==> src/rtl/cpu_pkg.sv <==
// Shared CPU definitions for the data-memory access path.
// Contents:
//   bus_state_e       - state encoding of the data-bus access sequencer
//   SZ_B, SZ_H, SZ_W  - access size codes carried on mem_size / data_size
package cpu_pkg;

  typedef enum logic [2:0] {
    IDLE   = 3'd0,
    ADDR   = 3'd1,
    DATA   = 3'd2,
    RESP   = 3'd3,
    CANCEL = 3'd4
  } bus_state_e;

  localparam logic [1:0] SZ_B = 2'd0;
  localparam logic [1:0] SZ_H = 2'd1;
  localparam logic [1:0] SZ_W = 2'd2;

endpackage

==> src/rtl/data_bus_ctrl.sv <==
// MEM-stage data-memory access sequencer for the SRAM-like data bus.
// It captures a load/store from the MEM stage and runs the req / addr_ok /
// data_ok handshake. It holds the returned read data until MEM/WB takes it,
// stalls the upstream segments while an access is in flight, and cancels
// flushed accesses without withdrawing a bus request.
// Ports:
//   clk, reset        - pipeline clock, asynchronous active-high reset
//   mem_valid/ren/wen - MEM-stage instruction valid, load, store
//   mem_size/addr/wdata - access size, byte address, lane-aligned store data
//   ex_flush          - exception/eret flush of MEM and older stages
//   wb_allowin        - MEM/WB segment can accept this cycle
//   mem_stall         - freeze IF..EX/MEM (combinational)
//   mem_done          - access complete, MEM/WB captures (combinational)
//   mem_rdata         - registered read data, valid with mem_done
//   data_req/wr/size/addr/wdata - registered bus request
//   data_addr_ok, data_data_ok, data_rdata - bus handshakes and read data
module data_bus_ctrl
  import cpu_pkg::*;
#(
  parameter int ADDR_W = 32,
  parameter int DATA_W = 32
) (
  input  logic              clk,
  input  logic              reset,
  input  logic              mem_valid,
  input  logic              mem_ren,
  input  logic              mem_wen,
  input  logic [1:0]        mem_size,
  input  logic [ADDR_W-1:0] mem_addr,
  input  logic [DATA_W-1:0] mem_wdata,
  input  logic              ex_flush,
  input  logic              wb_allowin,
  output logic              mem_stall,
  output logic              mem_done,
  output logic [DATA_W-1:0] mem_rdata,
  output logic              data_req,
  output logic              data_wr,
  output logic [1:0]        data_size,
  output logic [ADDR_W-1:0] data_addr,
  output logic [DATA_W-1:0] data_wdata,
  input  logic              data_addr_ok,
  input  logic              data_data_ok,
  input  logic [DATA_W-1:0] data_rdata
);

  bus_state_e        state_q, state_d;
  logic              cancel_pend_q, cancel_pend_d;
  logic              data_req_q, data_req_d;
  logic              data_wr_q, data_wr_d;
  logic [1:0]        data_size_q, data_size_d;
  logic [ADDR_W-1:0] data_addr_q, data_addr_d;
  logic [DATA_W-1:0] data_wdata_q, data_wdata_d;
  logic [DATA_W-1:0] mem_rdata_q, mem_rdata_d;
  logic              mem_access;
  logic              start;

  assign mem_access = mem_valid & (mem_ren | mem_wen);
  assign start      = mem_access & ~ex_flush;

  // State and bus-request registers; reset may arrive mid-access and simply
  // drops everything, including any request currently on the bus.
  always_ff @(posedge clk or posedge reset) begin
    if (reset) begin
      state_q       <= IDLE;
      cancel_pend_q <= 1'b0;
      data_req_q    <= 1'b0;
      data_wr_q     <= 1'b0;
      data_size_q   <= '0;
      data_addr_q   <= '0;
      data_wdata_q  <= '0;
      mem_rdata_q   <= '0;
    end else begin
      state_q       <= state_d;
      cancel_pend_q <= cancel_pend_d;
      data_req_q    <= data_req_d;
      data_wr_q     <= data_wr_d;
      data_size_q   <= data_size_d;
      data_addr_q   <= data_addr_d;
      data_wdata_q  <= data_wdata_d;
      mem_rdata_q   <= mem_rdata_d;
    end
  end

  // Next-state and output decode. A flush can never pull back a request that
  // has not yet seen addr_ok, so it is remembered in cancel_pend and acted on
  // when the address phase completes; after that the outstanding data_ok is
  // swallowed in CANCEL. data_ok seen in any other state is ignored.
  always_comb begin
    state_d       = state_q;
    cancel_pend_d = cancel_pend_q;
    data_req_d    = data_req_q;
    data_wr_d     = data_wr_q;
    data_size_d   = data_size_q;
    data_addr_d   = data_addr_q;
    data_wdata_d  = data_wdata_q;
    mem_rdata_d   = mem_rdata_q;
    mem_done      = 1'b0;
    mem_stall     = 1'b0;

    case (state_q)
      IDLE: begin
        mem_stall = start;
        if (start) begin
          data_req_d   = 1'b1;
          data_wr_d    = mem_wen;
          data_size_d  = mem_size;
          data_addr_d  = mem_addr;
          data_wdata_d = mem_wdata;
          state_d      = ADDR;
        end
      end
      ADDR: begin
        mem_stall = 1'b1;
        if (data_addr_ok) begin
          data_req_d = 1'b0;
          state_d    = (ex_flush | cancel_pend_q) ? CANCEL : DATA;
        end else if (ex_flush) begin
          cancel_pend_d = 1'b1;
        end
      end
      DATA: begin
        mem_stall = 1'b1;
        if (data_data_ok) begin
          if (ex_flush) begin
            state_d = IDLE;
          end else begin
            mem_rdata_d = data_rdata;
            state_d     = RESP;
          end
        end else if (ex_flush) begin
          state_d = CANCEL;
        end
      end
      RESP: begin
        mem_done  = ~ex_flush;
        mem_stall = ~wb_allowin;
        if (ex_flush || wb_allowin) begin
          state_d = IDLE;
        end
      end
      CANCEL: begin
        mem_stall = mem_access;
        if (data_data_ok) begin
          state_d = IDLE;
        end
      end
      default: begin
        state_d    = IDLE;
        data_req_d = 1'b0;
      end
    endcase

    if (state_d == IDLE || state_d == CANCEL) begin
      cancel_pend_d = 1'b0;
    end
  end

  assign mem_rdata  = mem_rdata_q;
  assign data_req   = data_req_q;
  assign data_wr    = data_wr_q;
  assign data_size  = data_size_q;
  assign data_addr  = data_addr_q;
  assign data_wdata = data_wdata_q;

endmodule

==> config.mk <==
export PLATFORM = asap7
export DESIGN_NAME = data_bus_ctrl
export DESIGN_NICKNAME = d
export VERILOG_FILES = /design/src/rtl/cpu_pkg.sv /design/src/rtl/data_bus_ctrl.sv
export SDC_FILE = /design/constraint.sdc
export NUM_CORES = 1
export LEC_CHECK = 0
export ABC_AREA = 1
export ABC_CLOCK_PERIOD_IN_PS = 700
export BUFFER_PORTS_ARGS = -buffer_cell BUFx2_ASAP7_75t_R
export CAP_MARGIN = 0
export CORE_MARGIN = 1.5
export CORE_UTILIZATION = 55
export CORNER = TC
export DETAILED_ROUTE_END_ITERATION = 6
export MAX_ROUTING_LAYER = M5
export PLACE_DENSITY = 0.88
export REMOVE_ABC_BUFFERS = 1
export SLEW_MARGIN = 40
export SYNTH_ARGS = -nofsm -noshare
export SYNTH_HDL_FRONTEND = slang
export SYNTH_SLANG_ARGS = --single-unit
==> constraint.sdc <==
# times in ps, capacitances in fF
create_clock -name clk -period 700 [get_ports clk]
set_input_delay 175 -clock clk [delete_from_list [all_inputs] [get_ports clk]]
set_output_delay 175 -clock clk [all_outputs]
set_load 5 [all_outputs]
==> results of run 1 <==
cell usage after synthesis (all sizes together) (2+ instances only):
cell type and instances:
INV 114, DFFASRHQN 104, AO21 100, NOR2 73, AND2 36, BUF 22
NAND2 5, NAND3 4, OR3 3, AND3 2, AOI21 2, OA21 2
how the worst max path moves through the flow:
stage	endpoint	startpoint	slack, ps	cells after the start
floorplan	mem_stall	ex_flush	130	3
global placement	mem_stall	ex_flush	217	5
detailed placement	mem_stall	ex_flush	212	5
CTS	mem_stall	ex_flush	212	5
global route	mem_stall	ex_flush	208	5
finish	mem_stall	ex_flush	212	5
flip-flops by register name, summed over array words and instances (netlist names):
signal,count
data_size,2
mem_rdata,32
data_wr,1
data_wdata,32
data_req,1
state_q,3
cancel_pend_q,1
data_addr,32
power groups by stage:
stage	combinational (mW)	sequential [mW]	clock, mW
floorplan	0.375	0.338	0
global route	0.530	0.344	0.105
finish	0.509	0.339	0.0994
CTS	0.512	0.339	0.100
global placement	0.499	0.342	0
detailed placement	0.511	0.345	0
routing by layer:
metal / share of wire, % / global-route usage, % / vias to the layer above
M3: 41 / 16.1 / 442
M7: 0 / - / -
M1: - / - / 1902
M2: 37 / 22.0 / 2577
M4: 15 / 4.41 / 92
M5: 7.2 / 4.54 / 0
M6: 0 / - / 0
per-stage QoR:
stage                     instance area [um2]  power (mW)  cells
final                                    91.9       0.947    864
after global routing                     91.9       0.980    864
after CTS                                91.9       0.952    864
after detailed placement                 90.1       0.855    848
after global placement                   88.7       0.841    844
after floorplan                          70.9       0.713    552
kinds of logic after synthesis:
group / count (synthesis)
buf+inv: 136
simple gates: 125
flops: 104
other cells: 1
compound gates: 105
area by class of cell:
cell class                 count  area share (%)
tap                           82            2.60
sequential                   104            42.9
tie                          104            4.95
clock buffer                  13            1.68
multi-input combinational    230            23.8
inverter                     114            5.53
timing repair buffer         214            18.3
clock inverter                 3           0.301
worst max-delay path, cell delays in order:
cell and delay [ps]:
BUFx2 19, INVx1 24, AND3x4 38, OR3x1 28, BUFx2 28
==> impl_metrics.tcl, run 1 <==
set metrics [dict create \
    status "finished, final reports clean" \
    wire_per_inst_um 1.83 \
    crit_type "input pin to output pin" \
    r2r_cells 8 \
    crit_arrival_ps 313 \
    die_area_um2 203 \
    cts.sinks 104 \
    antenna_cells 0 \
    switching_share_pct 42.4 \
    power_frac_comb_pct 53.7 \
    final_common_cell "BUFx2" \
    worst_slack_ps 212 \
    rsz0062_at_grt "false" \
    final_hold_viol_count 0 \
    timing.max_cap.violations 0 \
    dr.pass1.iters 3 \
    top_level_ports 209 \
    dpl.hpwl_mm 1.29 \
    cts_setup_buffers 0 \
    holdPathEnd "data_req$_DFFE_PP0P_" \
    holdPathStages 3 \
    synth_top_area_share_pct 56.5 \
    fmax_mhz 2050 \
    cts-resized-gates 0 \
    hold_class "register to register" \
    grt_pass1_vias 5010 \
    die_x_um 14.3 \
    r2r_slack_ps 338 \
    mostFrequentLayoutCells "BUFx2, INVx1, DFFASRHQNx1, TIEHIx1, NOR2x1" \
    final_nets 884 \
    setup_viol 0 \
    period_minus_slack_ps 488 \
    numCtsBuffers 9 \
    grt_max_degree 49 \
    postSynthAreaPerCell_um2 0.148 \
    core_um2 124 \
    synth_xor_area_share_pct 0 \
    dr_total_vias 5013 \
    yosysSeqAreaShare_pct 56.5 \
    m2_length_um 583 \
    place_congestion 0.607 \
    power.leakage_nw 62.0 \
    power.share.sequential_pct 35.8 \
    power_density_nw_per_um2 10300 \
    worstHoldStart "data_req$_DFFE_PP0P_" \
    area_growth_syn_to_layout_pct 31.8 \
    synth_warnings 1 \
    worst_pin_slew_ps 136 \
    wirelength_mm 1.58 \
    r2r_start "state_q[0]$_DFF_PP0_" \
    ys_ff_latch 104 \
    r2r-end "data_addr[17]$_DFFE_PP0P_" \
    skew_ps 4.38 \
    fin_setup_tns_ps 0 \
    m3_length_um 652 \
    rows 41 \
    multi_input_comb_area_um2 21.8 \
    grt_util_all_layers_pct 12.3 \
    drcViolationCount 0 \
    clk_path_buf_depth 2 \
    vias_per_cell 5.80 \
    drt-initial-drc-count 150 \
    synthAdderAreaFrac_pct 0 \
    route.m4.wl_um 231 \
    htreeDepth 3 \
    ant_nets 0 \
    ff_latch_area_um2 39.4 \
    synth_area_um2 69.8 \
    hold_buffers 0 \
    crit_required_ps 525 \
    power.switching_mw 0.401 \
    peakVddDrop_uv 7360 \
    clock_latency_ps 65 \
    path_max_fanout 5 \
    ys.flop_type "DFFASRHQNx1" \
    async_reset_ff_share_pct 100 \
    synthSimpleGateAreaFrac_pct 16.7 \
    clockPowerShare_pct 10.5 \
    dp_slack_ps 212 \
    synth_comb_area_leader "simple AND/OR/NAND/NOR gates" \
    drive_above_1_share_pct 43.2 \
    die-height_um 14.3 \
    relSlewSlack_pct 57.4 \
    synthCells 471 \
    p_int_mw 0.545 \
    cts_root_buffer "BUFx4" \
    drv_slew 0 \
    cts_tree "done" \
    yosysTopAreaCell "DFFASRHQNx1" \
    yosys-top-cells-area "DFFASRHQNx1, NOR2x1, AO21x2" \
    port_buffers 208 \
    finalCritPeriodShare_pct 69.7 \
    start_util_pct 56.1 \
    endpoint_kind "output pin" \
    yosys.cell_types.count 27 \
    final_util_pct 73.9 \
    clk_pin_slew_ps 29 \
    hold_slack_ps 63.6 \
    cp-start-kind "input pin" \
    fillCellCount 586 \
    synth_compound_area_share_pct 14.6 \
    grt_pass1_wl_mm 2.51 \
    gr-total-overflow 0 \
]
Power figures use the tool's default switching activity.
==> run 2: changes to the inputs <==
--- a/config.mk
+++ b/config.mk
@@ -6,15 +6,15 @@
 export NUM_CORES = 1
 export LEC_CHECK = 0
 export ABC_AREA = 1
-export ABC_CLOCK_PERIOD_IN_PS = 700
+export ABC_CLOCK_PERIOD_IN_PS = 495
 export BUFFER_PORTS_ARGS = -buffer_cell BUFx2_ASAP7_75t_R
 export CAP_MARGIN = 0
 export CORE_MARGIN = 1.5
-export CORE_UTILIZATION = 55
+export CORE_UTILIZATION = 51
 export CORNER = TC
 export DETAILED_ROUTE_END_ITERATION = 6
 export MAX_ROUTING_LAYER = M5
-export PLACE_DENSITY = 0.88
+export PLACE_DENSITY = 0.82
 export REMOVE_ABC_BUFFERS = 1
 export SLEW_MARGIN = 40
 export SYNTH_ARGS = -nofsm -noshare
==> constraint.sdc (replaced) <==
# times in ps, capacitances in fF
create_clock -name clk -period 495 [get_ports clk]
set_input_delay 123.75 -clock clk [delete_from_list [all_inputs] [get_ports clk]]
set_output_delay 123.75 -clock clk [all_outputs]
set_load 5 [all_outputs]
==> run 2 against run 1 <==
Against the previous run:
- count of clock-buffer cells in the layout increased by 2
- first-iteration DRC count rose by 31%
- total power up 42%
- clock power grew 48%
- via count decreased by 1.5%
- non-clock buffer count is the same
- global-route usage shrank 0.71 points
- sequential cell count is the same
- critical path type is now register to output pin
==> impl_metrics.tcl, run 2 (synthesis results as in run 1) <==
set metrics [dict create \
    power_density_nw_per_um2 14600 \
    crit_arrival_ps 295 \
    cts_tree "done" \
    finalPower_mw 1.34 \
    finalCritPeriodShare_pct 84.5 \
    grt_max_degree 54 \
    crit_type "register to output pin" \
    drcViolationCount 0 \
    drive_above_1_share_pct 43.1 \
    dr_total_vias 4940 \
    final_hold_viol_count 0 \
    fin_area_um2 91.8 \
    vias_per_cell 5.70 \
    hold_class "register to register" \
    r2r-end "data_wdata[14]$_DFFE_PP0P_" \
    die_area_um2 216 \
    dr.pass1.iters 4 \
    cts.sinks 104 \
    crit_required_ps 371 \
    power.leakage_nw 61.7 \
    ant_nets 0 \
    clk_path_buf_depth 2 \
    grt_util_all_layers_pct 11.6 \
    r2r_start "state_q[0]$_DFF_PP0_" \
    numCtsBuffers 9 \
    start_util_pct 52.7 \
    wirelength_mm 1.58 \
    port_buffers 208 \
    htreeDepth 3 \
    antenna_cells 0 \
    cts_setup_buffers 0 \
    drv_slew 0 \
    crit_end "mem_stall" \
    wire_per_inst_um 1.83 \
    core_um2 132 \
    mostFrequentLayoutCells "BUFx2, INVx1, DFFASRHQNx1, TIEHIx1, NOR2x1" \
    fin_setup_tns_ps 0 \
    worst_pin_slew_ps 166 \
    dp_slack_ps 112 \
    period_minus_slack_ps 418 \
    post_dp_cell_area_um2 89.8 \
    startpoint "state_q[0]$_DFF_PP0_" \
    place_congestion 0.615 \
    r2r_slack_ps 179 \
    clk_pin_slew_ps 27 \
    grt_pass1_vias 4787 \
    cp-start-kind "register" \
    cts_root_buffer "BUFx4" \
    setup_viol 0 \
    timing.max_cap.violations 0 \
    hold_buffers 0 \
    rows 42 \
    rsz0062_at_grt "false" \
    die_x_um 14.7 \
    dpl.hpwl_mm 1.27 \
    path_max_fanout 6 \
    fmax_mhz 2390 \
    peakVddDrop_uv 5060 \
    final_common_cell "BUFx2" \
    gr-total-overflow 0 \
    clock_latency_ps 64 \
    hold_slack_ps 66.3 \
    grt_pass1_wl_mm 2.42 \
    status "finished, final reports clean" \
    top_level_ports 209 \
    die-height_um 14.7 \
    area_growth_syn_to_layout_pct 31.6 \
    drt-initial-drc-count 197 \
    r2r_cells 7 \
    skew_ps 3.43 \
    fillCellCount 690 \
    cts-resized-gates 0 \
    worst_slack_ps 76.7 \
    endpoint_kind "output pin" \
    relSlewSlack_pct 48.1 \
    final_nets 884 \
]
[run 2: changes by cell type in the layout (fill, tap and decap cells not counted), sizes merged]
cell  delta
INV      -2
BUF      +2
[run 2: per-stage QoR]
stage | std cells | utilization [%]
after floorplan | 552 | -
after global placement | 848 | 67.3
after detailed placement | 850 | 67.9
after CTS | 866 | 69.4
after global routing | 866 | 69.4
final | 866 | 69.4
[run 2: worst max-delay path: stages (launching register included)]
cell and delay (ps):
DFFASRHQNx1 96, INVx4 20, OR3x1 27, INVx1 11
AND2x2 19, OR3x1 28, BUFx2 28
[run 2: worst min-delay path by stage]
| stage | depth (start not counted) | slack (ps) | start | endpoint |
|---|---|---|---|---|
| final | 3 | 66 | data_req$_DFFE_PP0P_ | data_req$_DFFE_PP0P_ |
| after floorplan | 2 | 68 | cancel_pend_q$_DFFE_PP0P_ | cancel_pend_q$_DFFE_PP0P_ |
| after global routing | 2 | 68 | data_rdata[19] | mem_rdata[19]$_DFFE_PP0P_ |
| after global placement | 3 | 66 | data_req$_DFFE_PP0P_ | data_req$_DFFE_PP0P_ |
| after detailed placement | 3 | 70 | data_req$_DFFE_PP0P_ | data_req$_DFFE_PP0P_ |
| after CTS | 3 | 69 | data_req$_DFFE_PP0P_ | data_req$_DFFE_PP0P_ |
[run 2: where the power goes]
group	leakage [nW]	switching, mW	internal [mW]
Combinational	42.1	0.409	0.309
Sequential	17.1	0.0779	0.401
Clock	2.48	0.0761	0.0710
Total	61.7	0.563	0.782
[run 2: layout make-up]
type,count,area [um2],area share [%]
clock buffer,15,1.90,2.06
clock inverter,1,0.0729,0.0794
inverter,114,5.07,5.53
multi-input combinational,230,21.8,23.8
sequential,104,39.4,42.9
tap,84,2.45,2.67
tie,104,4.55,4.95
timing repair buffer,214,16.5,18.0
[run 2: layer usage]
metal | global-route usage [%] | wire length, um
M4 | 5.60 | 282
M2 | 20.3 | 568
M5 | 4.46 | 112
M6 | - | 0
M7 | - | 0
M3 | 14.3 | 621
==> run 3: changes to the inputs <==
--- a/config.mk
+++ b/config.mk
@@ -5,16 +5,16 @@
 export SDC_FILE = /design/constraint.sdc
 export NUM_CORES = 1
 export LEC_CHECK = 0
-export ABC_AREA = 1
-export ABC_CLOCK_PERIOD_IN_PS = 495
+export ABC_AREA = 0
+export ABC_CLOCK_PERIOD_IN_PS = 380
 export BUFFER_PORTS_ARGS = -buffer_cell BUFx2_ASAP7_75t_R
 export CAP_MARGIN = 0
 export CORE_MARGIN = 1.5
-export CORE_UTILIZATION = 51
+export CORE_UTILIZATION = 45
 export CORNER = TC
 export DETAILED_ROUTE_END_ITERATION = 6
 export MAX_ROUTING_LAYER = M5
-export PLACE_DENSITY = 0.82
+export PLACE_DENSITY = 0.77
 export REMOVE_ABC_BUFFERS = 1
 export SLEW_MARGIN = 40
 export SYNTH_ARGS = -nofsm -noshare
==> constraint.sdc (replaced) <==
# times in ps, capacitances in fF
create_clock -name clk -period 380 [get_ports clk]
set_input_delay 95 -clock clk [delete_from_list [all_inputs] [get_ports clk]]
set_output_delay 95 -clock clk [all_outputs]
set_load 5 [all_outputs]
==> run 3 against run 2 <==
Against the previous run:
- hold slack lost 21 ps
- setup slack got worse by 64 ps
- critical endpoint unchanged
- critical path depth down 2
- count of clock-buffer cells in the layout unchanged
- core utilization decreased by 8.5 points
- sequential cell count stayed put
- sequential share of layout area up 0.31 points
- synthesized cell count is 0.85% lower
- die area is 8.7% higher
- global-route usage down 1.1 points
- clock skew up 0.42 ps
- via count up 2.7%
==> impl_metrics.tcl, run 3 <==
set metrics [dict create \
    crit_required_ps 285 \
    cts.sinks 104 \
    clk_path_buf_depth 2 \
    cts_root_buffer "BUFx4" \
    grt_pass1_wl_mm 2.41 \
    synth_top_area_share_pct 57.7 \
    port_buffers 208 \
    clk_pin_slew_ps 29 \
    critPathBufInv 2 \
    final_nets 878 \
    crit_type "register to output pin" \
    die_x_um 15.3 \
    dr.pass1.iters 4 \
    drive_above_1_share_pct 52.3 \
    worstHoldStart "mem_wdata[26]" \
    holdPathEnd "data_wdata[26]$_DFFE_PP0P_" \
    synth_common_cells "INVx1, DFFASRHQNx1, OA21x2" \
    crit_arrival_ps 272 \
    yosys.cell_types.count 23 \
    relSlewSlack_pct 36.7 \
    yosys-top-cells-area "DFFASRHQNx1, OA21x2, OR2x2" \
    r2r_slack_ps 73 \
    area_growth_syn_to_layout_pct 33.4 \
    peakVddDrop_uv 3910 \
    final_hold_viol_count 0 \
    crit_family "flip-flops" \
    die-height_um 15.3 \
    drcViolationCount 0 \
    dpl.hpwl_mm 1.23 \
    vias_per_cell 5.86 \
    holdPathStages 2 \
    mostFrequentLayoutCells "BUFx2, INVx1, DFFASRHQNx1, TIEHIx1, OA21x2" \
    async_reset_ff_share_pct 100 \
    start_util_pct 45.7 \
    fin_cells 866 \
    finalPower_mw 1.73 \
    status "finished, final reports clean" \
    cts-resized-gates 0 \
    fmax_mhz 2720 \
    core_um2 150 \
    hold_buffers 0 \
    r2r_start "state_q[1]$_DFF_PP0_" \
    r2r-end "mem_rdata[13]$_DFFE_PP0P_" \
    timing.max_cap.violations 0 \
    crit_chain "INVx2, AO21x1, OA211x2, BUFx2" \
    cp_slowest_cell "DFFASRHQNx1" \
    finalCritPeriodShare_pct 96.7 \
    dpl.cell_count 850 \
    path_max_fanout 10 \
    wirelength_mm 1.56 \
    yosysTopAreaCell "DFFASRHQNx1" \
    grt_max_degree 105 \
    ys_ff_latch 104 \
    wire_per_inst_um 1.80 \
    fin_area_um2 91.2 \
    grt_pass1_vias 4770 \
    clock_latency_ps 64 \
    setup_viol 0 \
    cts_tree "done" \
    synth_area_um2 68.4 \
    place_congestion 0.637 \
    ant_nets 0 \
    drv_slew 0 \
    dp_slack_ps 58.7 \
    die_area_um2 235 \
    r2r_cells 5 \
    postSynthAreaPerCell_um2 0.146 \
    worst_slack_ps 12.7 \
    yosys.cell_count.top_type "INVx1" \
    ys.flop_type "DFFASRHQNx1" \
    antenna_cells 0 \
    cts_setup_buffers 0 \
    rows 45 \
    grt_util_all_layers_pct 10.5 \
    period_minus_slack_ps 367 \
    htreeDepth 3 \
    endpoint_kind "output pin" \
    synth_warnings 1 \
    final_common_cell "BUFx2" \
    top_level_ports 209 \
    dr_total_vias 5072 \
    final_util_pct 60.9 \
    gr-total-overflow 0 \
    hold_class "input pin to register" \
    yosysSeqAreaShare_pct 57.7 \
    cp-start-kind "register" \
    cpPeakStageDelay_ps 95 \
    worst_pin_slew_ps 203 \
    power_density_nw_per_um2 18900 \
    drt-initial-drc-count 129 \
    numCtsBuffers 9 \
    power.leakage_nw 68.0 \
    post_dp_cell_area_um2 89.3 \
    synthCells 467 \
    skew_ps 3.85 \
    rsz0062_at_grt "false" \
]
-- run 3: cell families (layout without fill, tap and decap cells) --
| kind of cell | after synthesis | after routing | synth area share (%) |
|---|---|---|---|
| other cells | 1 | 104 | 0.0640 |
| compound gates | 111 | 111 | 16.7 |
| simple gates | 117 | 117 | 15.1 |
| buf+inv | 134 | 340 | 10.4 |
| flops | 104 | 104 | 57.7 |
-- run 3: area by class of cell --
cell class | instances | area [um2]
flip-flops and latches | 104 | 39.4
well taps | 90 | 2.62
inverters | 109 | 4.83
clock inverters | 1 | 0.0875
repair buffers | 215 | 16.1
fillers | 791 | 58.4
tie cells | 104 | 4.55
clock buffers | 15 | 1.79
multi-input cells | 228 | 21.8
-- run 3: layer usage --
| metal | wire length, um | up-vias | GRT usage [%] | share of wire, % |
|---|---|---|---|---|
| M2 | 590 | 2629 | 19.2 | 38 |
| M5 | 113 | 0 | 4.01 | 7.2 |
| M4 | 218 | 110 | 3.42 | 14 |
| M6 | 0 | 0 | - | 0 |
| M1 | - | 1910 | - | - |
| M3 | 637 | 423 | 13.7 | 41 |
| M7 | 0 | - | - | 0 |
-- run 3: worst max-delay path by stage --
stage,startpoint,to,slack (ps),depth (start not counted)
global placement,mem_wen,mem_stall,60,5
finish,state_q[0]$_DFF_PP0_,mem_stall,13,4
global route,state_q[0]$_DFF_PP0_,mem_stall,5,4
CTS,state_q[0]$_DFF_PP0_,mem_stall,15,4
detailed placement,ex_flush,mem_rdata[30]$_DFFE_PP0P_,59,6
floorplan,state_q[1]$_DFF_PP0_,mem_rdata[0]$_DFFE_PP0P_,-45,3
-- run 3: power breakdown --
group          switching, mW  internal, mW  total, mW
registers             0.0793         0.575      0.654
clock network         0.0994        0.0865      0.186
logic                  0.516         0.369      0.885
total                  0.695          1.03       1.73
-- run 3: through the flow --
| step | hold WS [ps] | TNS [ps] |
|---|---|---|
| after global placement | 70.8 | 0 |
| after detailed placement | 70.4 | 0 |
| after floorplan | 69.0 | -2347 |
| after global routing | 40.2 | 0 |
| after CTS | 43.4 | 0 |
| final | 45.0 | 0 |
